<file path="config.mk">
export PLATFORM = ihp-sg13g2
export DESIGN_NAME = instr_fetch_unit
export DESIGN_NICKNAME = d
export VERILOG_FILES = /design/src/rtl/instr_fetch_unit.sv
export SDC_FILE = /design/constraint.sdc
export NUM_CORES = 1
export LEC_CHECK = 0
export BUFFER_PORTS_ARGS = -buffer_cell sg13g2_buf_2
export CAP_MARGIN = 20
export CELL_PAD_IN_SITES_DETAIL_PLACEMENT = 0
export CELL_PAD_IN_SITES_GLOBAL_PLACEMENT = 1
export CORE_UTILIZATION = 35
export DETAILED_ROUTE_END_ITERATION = 8
export GPL_TIMING_DRIVEN = 0
export PLACE_DENSITY = 0.82
export SKIP_CTS_REPAIR_TIMING = 1
export SLEW_MARGIN = 30
export SYNTH_ARGS = -nofsm -noshare
export SYNTH_HDL_FRONTEND = slang
export SYNTH_SLANG_ARGS = --single-unit
</file>
<file path="constraint.sdc">
create_clock -name CLK -period 1.2 [get_ports CLK]
set_input_delay 0.12 -clock CLK [delete_from_list [all_inputs] [get_ports CLK]]
set_output_delay 0.12 -clock CLK [all_outputs]
set_load 0.005 [all_outputs]
</file>
<file path="src/rtl/instr_fetch_unit.sv">
// Fetch stage of the accumulator CPU: owns PC and IR, fetches over a req/ack
// handshake, and sequences FETCH -> EXEC -> (FETCH | HALT) once per instruction.
module instr_fetch_unit #(
    parameter int PC_W    = 4,
    parameter int INSTR_W = 8,
    parameter int IMM_W   = 4
) (
    input  logic               CLK,
    input  logic               CLB,
    input  logic               LoadIR,
    input  logic               IncPC,
    input  logic               SelPC,
    input  logic               LoadPC,
    input  logic [PC_W-1:0]    RegTarget,
    output logic               mem_req,
    output logic [PC_W-1:0]    mem_addr,
    input  logic               mem_ack,
    input  logic [INSTR_W-1:0] mem_rdata,
    output logic [3:0]         Opcode,
    output logic [IMM_W-1:0]   Imm,
    output logic [PC_W-1:0]    PC,
    output logic               exec_en,
    output logic               halted
);

    typedef enum logic [1:0] {
        S_FETCH = 2'd0,
        S_EXEC  = 2'd1,
        S_HALT  = 2'd2
    } state_t;

    state_t               state;
    state_t               state_next;
    logic [PC_W-1:0]      pc;
    logic [PC_W-1:0]      pc_next;
    logic [INSTR_W-1:0]   ir;
    logic [INSTR_W-1:0]   ir_next;
    logic                 armed;
    logic [PC_W-1:0]      imm_pc;

    // Immediate jump target, zero-extended or truncated to the PC width.
    generate
        if (PC_W > IMM_W) begin : g_imm_ext
            assign imm_pc = {{(PC_W-IMM_W){1'b0}}, ir[IMM_W-1:0]};
        end else begin : g_imm_trunc
            assign imm_pc = ir[PC_W-1:0];
        end
    endgenerate

    // The request stays low for the first cycle after reset so that a stray
    // ack arriving then cannot load the IR.
    assign mem_req  = armed && (state == S_FETCH);
    assign mem_addr = pc;
    assign exec_en  = (state == S_EXEC);
    assign halted   = (state == S_HALT);
    assign Opcode   = ir[INSTR_W-1 -: 4];
    assign Imm      = ir[IMM_W-1:0];
    assign PC       = pc;

    always_comb begin
        // NOTE: every output of this block gets a default first, so no path
        // through the case statement can leave a value unassigned (no latch).
        state_next = state;
        pc_next    = pc;
        ir_next    = ir;

        case (state)
            S_FETCH: begin
                if (mem_req && mem_ack) begin
                    ir_next    = mem_rdata;
                    state_next = S_EXEC;
                end
            end

            S_EXEC: begin
                // LoadPC outranks IncPC, so the all-ones opcode jumps to Imm.
                if (LoadPC) begin
                    pc_next = SelPC ? imm_pc : RegTarget;
                end else if (IncPC) begin
                    pc_next = pc + 1'b1;
                end
                state_next = LoadIR ? S_FETCH : S_HALT;
            end

            S_HALT: begin
                state_next = S_HALT;
            end

            default: begin
                state_next = S_FETCH;
            end
        endcase
    end

    always_ff @(posedge CLK) begin
        // NOTE: state updates use non-blocking assignments so every register
        // samples the values from before this edge, independent of order.
        if (!CLB) begin
            state <= S_FETCH;
            pc    <= '0;
            // NOTE: IR is a single architectural register, not a memory array,
            // so it is reset to the NOP encoding seen by the controller.
            ir    <= '0;
            armed <= 1'b0;
        end else begin
            state <= state_next;
            pc    <= pc_next;
            ir    <= ir_next;
            armed <= 1'b1;
        end
    end

endmodule

</file>
-- After elaboration in Yosys (flattened, before gate mapping)
Index checks and enable logic that the tools add are counted.
- bits in registers: 15
- input bits: 19
- output and inout port bits: 19
- logic and storage cells: 21
- $add $sub $neg: 1
- equal/unequal tests: 3
- mux-type cells: 7
- reductions and logical operators: 6
- operator list (cell ; number):
    two-way mux 4 bit ; 3
    one-hot mux 2 bit (3 select lines) ; 1
    adder 4 x 1 -> 4 bit (second input constant) ; 1
    two-way mux 2 bit ; 2
    AND reduction 2 bit ; 2
    == test 2 x 1 -> 1 bit (second input constant) ; 1
    == test 2 bit (second input constant) ; 1
    logical AND 1 bit ; 2
    logical NOT 2 bit ; 1
    != test 2 x 1 -> 1 bit (second input constant) ; 1
    nonzero test 2 bit ; 1
    two-way mux 1 bit ; 1

-- Depth between registers and ports, before layout
Gate-level depths: netlist (run 1).
- word-level depth: 5
- gate-level depth with buffers: 5
- gate-level depth less buffers: 4

-- Least setup slack after synthesis (run 1)
Ideal clock, no wire load.
- path type: reg2reg
- start: reg state[1]
- end: reg ir[7]
- setup time: 0.126 ns
- data arrival time: 0.718 ns
- required time: 1.074 ns
- setup slack: 0.356 ns
- stages on the path, launching flop included: 5
- path buffers: 1
- period minus slack after synthesis: 0.844 ns
- cell sequence: dfrbpq_1 -> nor4_2 -> buf_8 -> nand2b_1 -> a21oi_1
- word-level cells in the longest chain between the ends: 4
- RTL lines (what ; line ; text):
    start, declared ; 32 ; state_t state;
    start signal, assigned ; 106 ; state <= state_next;
    logical NOT 2 bit * ; 52, 67 ;
    logical AND 1 bit ; 52 ; assign mem_req = armed && (state == S_FETCH);
    logical AND 1 bit ; 69 ; if (mem_req && mem_ack) begin
    AND reduction 2 bit (no line) * ; n/a ;
    end signal, assigned ; 108 ; ir <= ir_next;
    end, declared ; 36 ; logic [INSTR_W-1:0] ir;
Every way passes the cells marked *; elsewhere a longest branch is shown, timed or not.
A chain may end at the register's enable or synchronous reset.

-- Final worst setup path (run 1)
- start: reg armed
- end: reg ir[3]
- word-level cells in the longest chain between the ends: 3
- RTL lines (what ; line ; text):
    start, declared ; 38 ; logic armed;
    start signal, assigned ; 104 ; armed <= 1'b0;
    start signal, assigned ; 109 ; armed <= 1'b1;
    logical AND 1 bit ; 52 ;
    logical AND 1 bit ; 69 ;
    AND reduction 2 bit (no line) ; n/a ;
No other way between the ends.

==> results of run 1 <==
area by class of cell:
| class | count | share of cell area (%) |
|---|---|---|
| Sequential cell | 15 | 37.2 |
| Multi-Input combinational cell | 60 | 30.3 |
| Timing Repair Buffer | 42 | 18.9 |
| Tie cell | 15 | 5.50 |
| Buffer | 7 | 3.39 |
| Clock buffer | 5 | 2.29 |
| Inverter | 7 | 2.20 |
| Clock inverter | 1 | 0.275 |
how the worst min path moves through the flow:
stage                     start    end  slack (ps)  cells after the start
after floorplan             CLB  armed         150                      0
after global placement      CLB  armed         250                      1
after detailed placement    CLB  armed         250                      1
after CTS                   CLB  armed          50                      1
after global routing        CLB  armed          30                      1
final                       CLB  armed          60                      1
layer usage:
| metal | GRT usage [%] | share of wire (%) | up-vias |
|---|---|---|---|
| Metal3 | 8.09 | 46 | 6 |
| Metal4 | 0 | 0.56 | 0 |
| Metal5 | 0 | 0 | - |
| Metal2 | 12.3 | 53 | 322 |
| Metal1 | - | - | 416 |
cells in the final DEF (no fill, tap or decap):
master,count
sg13g2_nand2_1,8
sg13g2_nor4_2,1
sg13g2_nand2b_1,8
sg13g2_inv_4,1
sg13g2_buf_8,1
sg13g2_dfrbpq_1,15
sg13g2_buf_1,10
sg13g2_a22oi_1,3
sg13g2_nor2b_2,1
sg13g2_a21oi_1,10
sg13g2_tiehi,15
sg13g2_inv_1,7
sg13g2_nor3_1,2
sg13g2_nor2_1,4
sg13g2_a21oi_2,1
sg13g2_nand3_1,3
sg13g2_buf_2,43
sg13g2_or2_1,3
sg13g2_and2_1,2
sg13g2_nor2b_1,2
sg13g2_and3_1,1
sg13g2_o21ai_1,6
sg13g2_mux2_1,5
state kept, by name (all words and copies together), names as in the netlist:
signal  cells
state       2
ir          8
PC          4
armed       1
worst max-delay path: cells and delay by family, from the launching register on:
family                 cells  cell delay [ps]
buffers and inverters      4              430
AND/OR/NAND/NOR            2              230
flip-flops                 1              210
AO/OA/AOI/OAI              1               60
kinds of logic (layout without fill, tap and decap cells):
logic type             count (synthesis)  in the layout  synth area share, %
and+or+nand+nor                       35             35                 21.8
AOI/OAI and AO/OA                     20             20                 13.2
DFF                                   15             15                 50.6
buffers and inverters                 14             62                 7.63
muxes                                  5              5                 6.25
other                                  1             15                0.500
stage by stage:
stage	setup WS (ps)	util [%]	instance area [um^2]	std cells
global placement	193	48.9	1890	141
CTS	1.73	50.8	1960	150
finish	160	51.2	1980	152
floorplan	356	-	1550	104
detailed placement	27.0	49.5	1910	144
global route	50.1	51.2	1980	152
power breakdown:
part | switching [W] | total, W | internal (W)
registers | 0.00000977 | 0.000705 | 0.000695
clock network | 0.000117 | 0.000202 | 0.0000848
logic | 0.0000479 | 0.000107 | 0.0000587
total | 0.000174 | 0.00101 | 0.000839
==> metrics.txt, run 1 <==
# TYPE chip_impl_metric gauge
chip_impl_info{name="outcome",value="finished clean"} 1
chip_impl_metric{name="p_per_area",unit="mW/mm^2"} 512
chip_impl_info{name="rsz0062_at_grt",value="no"} 1
chip_impl_metric{name="drtAntennaViolNets",unit=""} 0
chip_impl_metric{name="grt_pass1_wl",unit="um"} 5070
chip_impl_info{name="critical_path.reg2reg.endpoint",value="ir[3]"} 1
chip_impl_metric{name="dr_wl_metal3",unit="um"} 1490
chip_impl_metric{name="maxClockFrequency",unit="GHz"} 0.962
chip_impl_metric{name="power.leakage",unit="nW"} 124
chip_impl_metric{name="seq_area",unit="um^2"} 735
chip_impl_metric{name="area_of_combinational_cells_with_multiple_inputs",unit="um^2"} 599
chip_impl_metric{name="drt_first_iter_violations",unit=""} 48
chip_impl_metric{name="n_antenna_cell",unit=""} 0
chip_impl_metric{name="syn-instance-count",unit=""} 90
chip_impl_info{name="ys.flop_type",value="sg13g2_dfrbpq_1"} 1
chip_impl_metric{name="setup.reg_to_reg.worst_slack",unit="ps"} 160
chip_impl_metric{name="worstSkewPairLatency",unit="ps"} 190
chip_impl_metric{name="worst-endpoint-required",unit="ps"} 1270
chip_impl_metric{name="yosysTopAreaCellShare",unit="%"} 50.6
chip_impl_metric{name="metal2_wirelength",unit="um"} 1730
chip_impl_info{name="crit_slowest_cell",value="sg13g2_dfrbpq_1"} 1
chip_impl_info{name="timing.critical_path.cells",value="inv_4 -> nor4_2 -> buf_2 -> buf_8 -> buf_1 -> nand2_1 -> a21oi_2"} 1
chip_impl_metric{name="yosys_register_bits",unit=""} 15
chip_impl_metric{name="fanout_violations",unit=""} 0
chip_impl_metric{name="hold_viol",unit=""} 0
chip_impl_metric{name="post-route-min-period",unit="ps"} 1040
chip_impl_info{name="startpoint",value="armed"} 1
chip_impl_metric{name="syn-mean-instance-area",unit="um^2"} 16.1
chip_impl_metric{name="number_of_antenna_violations_at_the_first_check_in_global_routing",unit=""} 0
chip_impl_info{name="min-delay-path-class",value="input pin to register"} 1
chip_impl_metric{name="critPathArrivalTime",unit="ps"} 1110
chip_impl_metric{name="numCtsBuffers",unit=""} 5
chip_impl_metric{name="flow.area_growth_from_synthesis",unit="%"} 36.3
chip_impl_info{name="library_cell_used_as_clock_root_buffer",value="sg13g2_buf_2"} 1
chip_impl_metric{name="critical_path.max_fanout",unit=""} 8
chip_impl_metric{name="io_buffers",unit=""} 37
chip_impl_info{name="yosys-top-cells-count",value="15 x sg13g2_dfrbpq_1, 10 x sg13g2_a21oi_1, 8 x sg13g2_nand2_1, 8 x sg13g2_nand2b_1"} 1
chip_impl_metric{name="setup_tns",unit="ps"} 0
chip_impl_metric{name="rows",unit=""} 16
chip_impl_metric{name="crit_path_max_incr_delay",unit="ps"} 210
chip_impl_metric{name="drc_errors",unit=""} 0
chip_impl_metric{name="cts.clk_slew.worst_paths",unit="ps"} 50
chip_impl_metric{name="yosysUniqueCellTypes",unit=""} 22
chip_impl_info{name="crit_start_category",value="register"} 1
chip_impl_metric{name="r2r_cells",unit=""} 7
chip_impl_metric{name="timing.hold.ws",unit="ps"} 55.0
chip_impl_metric{name="fin_crit_sh",unit="%"} 86.7
chip_impl_info{name="critical_path.endpoint",value="ir[3]"} 1
chip_impl_metric{name="fraction_of_final_layout_cells_sized_beyond_drive_strength_1",unit="%"} 31.6
chip_impl_metric{name="initial_core_util",unit="%"} 37.6
chip_impl_info{name="criticalPathCategory",value="register to register"} 1
chip_impl_info{name="synth_top_area_cells",value="sg13g2_dfrbpq_1 51%, sg13g2_a21oi_1 6.3%, sg13g2_mux2_1 6.3%, sg13g2_nand2b_1 5.0%, sg13g2_nand2_1 4.0%"} 1
chip_impl_metric{name="report.power.total",unit="W"} 0.00101
chip_impl_info{name="cts_tree",value="done"} 1
chip_impl_metric{name="worst_ir_drop_vdd",unit="uV"} 5600
chip_impl_metric{name="io-pin-count",unit=""} 38
chip_impl_info{name="critPathCaptureType",value="register"} 1
chip_impl_metric{name="pre_repair_dr_iteration_count",unit=""} 4
chip_impl_metric{name="post_synth_instance_area",unit="mm^2"} 0.00145
chip_impl_metric{name="worst_clock_skew",unit="ps"} 2.26
chip_impl_metric{name="finalWeightedCongestion",unit=""} 0.509
chip_impl_metric{name="die_height",unit="um"} 99.4
chip_impl_metric{name="layout.filler_cells",unit=""} 250
chip_impl_metric{name="design.core.area",unit="mm^2"} 0.00386
chip_impl_metric{name="grt-ovfl-total",unit=""} 0
chip_impl_metric{name="drt_wl_cell",unit="um"} 21.3
chip_impl_metric{name="worst_pin_slew",unit="ps"} 282
chip_impl_metric{name="nets",unit=""} 172
chip_impl_metric{name="fp.dieArea",unit="mm^2"} 0.00988
chip_impl_info{name="post-synth-top-area-cell",value="sg13g2_dfrbpq_1"} 1
chip_impl_metric{name="numClockSinks",unit=""} 15
chip_impl_metric{name="seq_area_frac_synth",unit="%"} 50.6
chip_impl_metric{name="tap_cells",unit=""} 0
chip_impl_metric{name="wl_metal4",unit="um"} 18
chip_impl_info{name="crit-reg2reg-launch",value="armed"} 1
chip_impl_metric{name="route.final.wire_length",unit="um"} 3240
chip_impl_metric{name="finalSetupViolCount",unit=""} 0
chip_impl_metric{name="grtUsageTotal",unit="%"} 4.97
chip_impl_info{name="synth.most_common_cell",value="sg13g2_dfrbpq_1"} 1
chip_impl_metric{name="max_cap_violations",unit=""} 0
chip_impl_metric{name="timing.final.max_slew_violations",unit=""} 0
chip_impl_metric{name="yosysWarnings",unit=""} 1
chip_impl_metric{name="grt_max_degree",unit=""} 9
chip_impl_metric{name="cts_htree_levels",unit=""} 2
chip_impl_metric{name="max-slew-margin-rel",unit="%"} 88.7
chip_impl_metric{name="post_drt_via_cell_ratio",unit=""} 4.89
chip_impl_metric{name="dp_hpwl",unit="um"} 2580
chip_impl_metric{name="first_global_vias",unit=""} 807
chip_impl_metric{name="route.vias.total",unit=""} 744
chip_impl_metric{name="floorplan.die.width",unit="um"} 99.4
chip_impl_metric{name="clock_tree.buffer_depth",unit=""} 2
Note: power is estimated with default switching activity, not from simulation.
==> run 2: changes to the inputs <==
REMOVE_ABC_BUFFERS = 1   (was not set)
SKIP_LAST_GASP = 1   (was not set)
==> run 2 against run 1 <==
Compared with the run above: wire length fell by 9.1%; sequential power barely moved; first-iteration DRC count fell by 27%; via count fell by 8.9%; critical path depth fell by 2; clock power fell by 3%; highest routed layer unchanged; clock skew rose by 5.2 ps; power fell by 1.4%; combinational power fell by 8%.
==> metrics.txt, run 2 (same netlist as run 1, synthesis figures left out) <==
# TYPE chip_impl_metric gauge
chip_impl_info{name="outcome",value="finished clean"} 1
chip_impl_metric{name="post-route-min-period",unit="ps"} 1030
chip_impl_metric{name="io-pin-count",unit=""} 38
chip_impl_metric{name="floorplan.die.width",unit="um"} 99.4
chip_impl_metric{name="grt-ovfl-total",unit=""} 0
chip_impl_metric{name="critical_path.max_fanout",unit=""} 8
chip_impl_metric{name="pre_repair_dr_iteration_count",unit=""} 2
chip_impl_metric{name="placedCellCount",unit=""} 139
chip_impl_metric{name="clock_tree.buffer_depth",unit=""} 2
chip_impl_info{name="rsz0062_at_grt",value="no"} 1
chip_impl_metric{name="max-slew-margin-rel",unit="%"} 89.4
chip_impl_metric{name="drt_wl_cell",unit="um"} 20.3
chip_impl_metric{name="io_buffers",unit=""} 37
chip_impl_info{name="min-delay-path-class",value="input pin to register"} 1
chip_impl_metric{name="p_per_area",unit="mW/mm^2"} 523
chip_impl_metric{name="worst_pin_slew",unit="ps"} 267
chip_impl_metric{name="tap_cells",unit=""} 0
chip_impl_metric{name="finalSetupViolCount",unit=""} 0
chip_impl_metric{name="setup.reg_to_reg.worst_slack",unit="ps"} 170
chip_impl_metric{name="nets",unit=""} 165
chip_impl_info{name="maxUsedRoutingLayer",value="Metal4"} 1
chip_impl_metric{name="setup_tns",unit="ps"} 0
chip_impl_metric{name="worst_ir_drop_vdd",unit="uV"} 3510
chip_impl_metric{name="timing.final.max_slew_violations",unit=""} 0
chip_impl_metric{name="flow.area_growth_from_synthesis",unit="%"} 31.6
chip_impl_info{name="holdCritStartpoint",value="CLB"} 1
chip_impl_metric{name="power.leakage",unit="nW"} 129
chip_impl_info{name="final_cell_mix",value="43 x sg13g2_buf_2, 15 x sg13g2_dfrbpq_1, 15 x sg13g2_tiehi, 10 x sg13g2_a21oi_1"} 1
chip_impl_info{name="library_cell_used_as_clock_root_buffer",value="sg13g2_buf_2"} 1
chip_impl_metric{name="die_height",unit="um"} 99.4
chip_impl_metric{name="rows",unit=""} 16
chip_impl_metric{name="metal2_wirelength",unit="um"} 1620
chip_impl_metric{name="finalWeightedCongestion",unit=""} 0.492
chip_impl_metric{name="final_core_utilization",unit="%"} 49.5
chip_impl_metric{name="grtUsageTotal",unit="%"} 4.57
chip_impl_metric{name="cts_htree_levels",unit=""} 2
chip_impl_metric{name="drc_errors",unit=""} 0
chip_impl_metric{name="dr_wl_metal3",unit="um"} 1310
chip_impl_metric{name="finish.cell_count_without_fillers",unit=""} 145
chip_impl_metric{name="fp.dieArea",unit="mm^2"} 0.00988
chip_impl_metric{name="number_of_antenna_violations_at_the_first_check_in_global_routing",unit=""} 0
chip_impl_info{name="crit_start_category",value="register"} 1
chip_impl_metric{name="fin_crit_sh",unit="%"} 86.2
chip_impl_metric{name="hold_viol",unit=""} 0
chip_impl_metric{name="max_cap_violations",unit=""} 0
chip_impl_metric{name="design.core.area",unit="mm^2"} 0.00386
chip_impl_metric{name="worst-endpoint-required",unit="ps"} 1260
chip_impl_metric{name="drt_first_iter_violations",unit=""} 35
chip_impl_metric{name="n_antenna_cell",unit=""} 0
chip_impl_info{name="critical_path.reg2reg.endpoint",value="ir[6]"} 1
chip_impl_metric{name="maxClockFrequency",unit="GHz"} 0.966
chip_impl_info{name="cts_tree",value="done"} 1
chip_impl_metric{name="numClockSinks",unit=""} 15
chip_impl_metric{name="wl_metal4",unit="um"} 18
chip_impl_metric{name="drtAntennaViolNets",unit=""} 0
chip_impl_metric{name="critPathArrivalTime",unit="ps"} 1100
chip_impl_metric{name="worst_clock_skew",unit="ps"} 7.44
chip_impl_metric{name="cts.clk_slew.worst_paths",unit="ps"} 50
chip_impl_metric{name="grt_pass1_wl",unit="um"} 4540
chip_impl_metric{name="grt_max_degree",unit=""} 9
chip_impl_info{name="final_common_cell",value="sg13g2_buf_2"} 1
chip_impl_info{name="registers.top_by_ff_count",value="ir"} 1
chip_impl_metric{name="initial_core_util",unit="%"} 37.6
chip_impl_info{name="critPathCaptureType",value="register"} 1
chip_impl_metric{name="r2r_cells",unit=""} 5
chip_impl_info{name="criticalPathCategory",value="register to register"} 1
chip_impl_metric{name="route.final.wire_length",unit="um"} 2950
chip_impl_metric{name="dp_hpwl",unit="um"} 2470
chip_impl_metric{name="fanout_violations",unit=""} 0
chip_impl_metric{name="route.vias.total",unit=""} 678
chip_impl_metric{name="post_drt_via_cell_ratio",unit=""} 4.68
chip_impl_metric{name="worstSkewPairLatency",unit="ps"} 180
chip_impl_metric{name="detailedPlace.worstSlack",unit="ps"} 110
chip_impl_metric{name="first_global_vias",unit=""} 763
chip_impl_metric{name="flip_flop_count_of_the_largest_register_after_layout",unit=""} 8
chip_impl_metric{name="min_delay_path_depth",unit=""} 1
chip_impl_metric{name="numCtsBuffers",unit=""} 5
chip_impl_metric{name="layout.filler_cells",unit=""} 238
chip_impl_metric{name="worst_slack",unit="ps"} 165
chip_impl_metric{name="timing.hold.ws",unit="ps"} 54.8
chip_impl_info{name="crit-reg2reg-launch",value="state[1]"} 1
chip_impl_info{name="hold_end",value="armed"} 1
chip_impl_metric{name="fraction_of_final_layout_cells_sized_beyond_drive_strength_1",unit="%"} 32.4
## run 2: cell types whose count changed in the layout (fill, tap and decap cells not counted)
cell          delta
sg13g2_buf_1     -6
sg13g2_buf_8     -1
## run 2: metrics by stage
stage | area, um^2 | power, W
CTS | 1910 | 0.00101
floorplan | 1490 | 0.000760
global route | 1910 | 0.00105
detailed placement | 1860 | 0.000813
global placement | 1820 | 0.000807
finish | 1910 | 0.000999
## run 2: layout make-up
type,instances,area [um^2],share of cell area [%]
clock buffers,5,45.4,2.37
clock inverters,1,5.44,0.285
repair buffers,42,374,19.6
inverters,7,43.5,2.28
tie cells,15,109,5.70
flip-flops and latches,15,735,38.5
multi-input cells,60,599,31.3
## run 2: layer usage
| metal | GRT usage, % | vias to the layer above |
|---|---|---|
| Metal2 | 11.4 | 272 |
| Metal5 | 0 | - |
| Metal4 | 0 | 0 |
| Metal1 | - | 401 |
| Metal3 | 7.36 | 5 |
## run 2: critical path: stages, from the launching register on
cell and delay (ps):
sg13g2_dfrbpq_1 210, sg13g2_nor4_2 210, sg13g2_buf_2 170, sg13g2_buf_1 160
sg13g2_nand2b_1 100, sg13g2_a21oi_1 60
## run 2: power by group
group / switching, W / internal (W)
sequential: 0.00000892 / 0.000695
combinational: 0.0000454 / 0.0000533
clock: 0.000111 / 0.0000847
## run 2: worst max path at each step
stage | startpoint | end | slack, ps
after detailed placement | state[1] | ir[5] | 110
after floorplan | state[1] | ir[3] | 280
after global routing | state[1] | ir[7] | 20
after CTS | state[1] | ir[5] | 100
final | state[1] | ir[6] | 170
after global placement | state[1] | ir[3] | 90
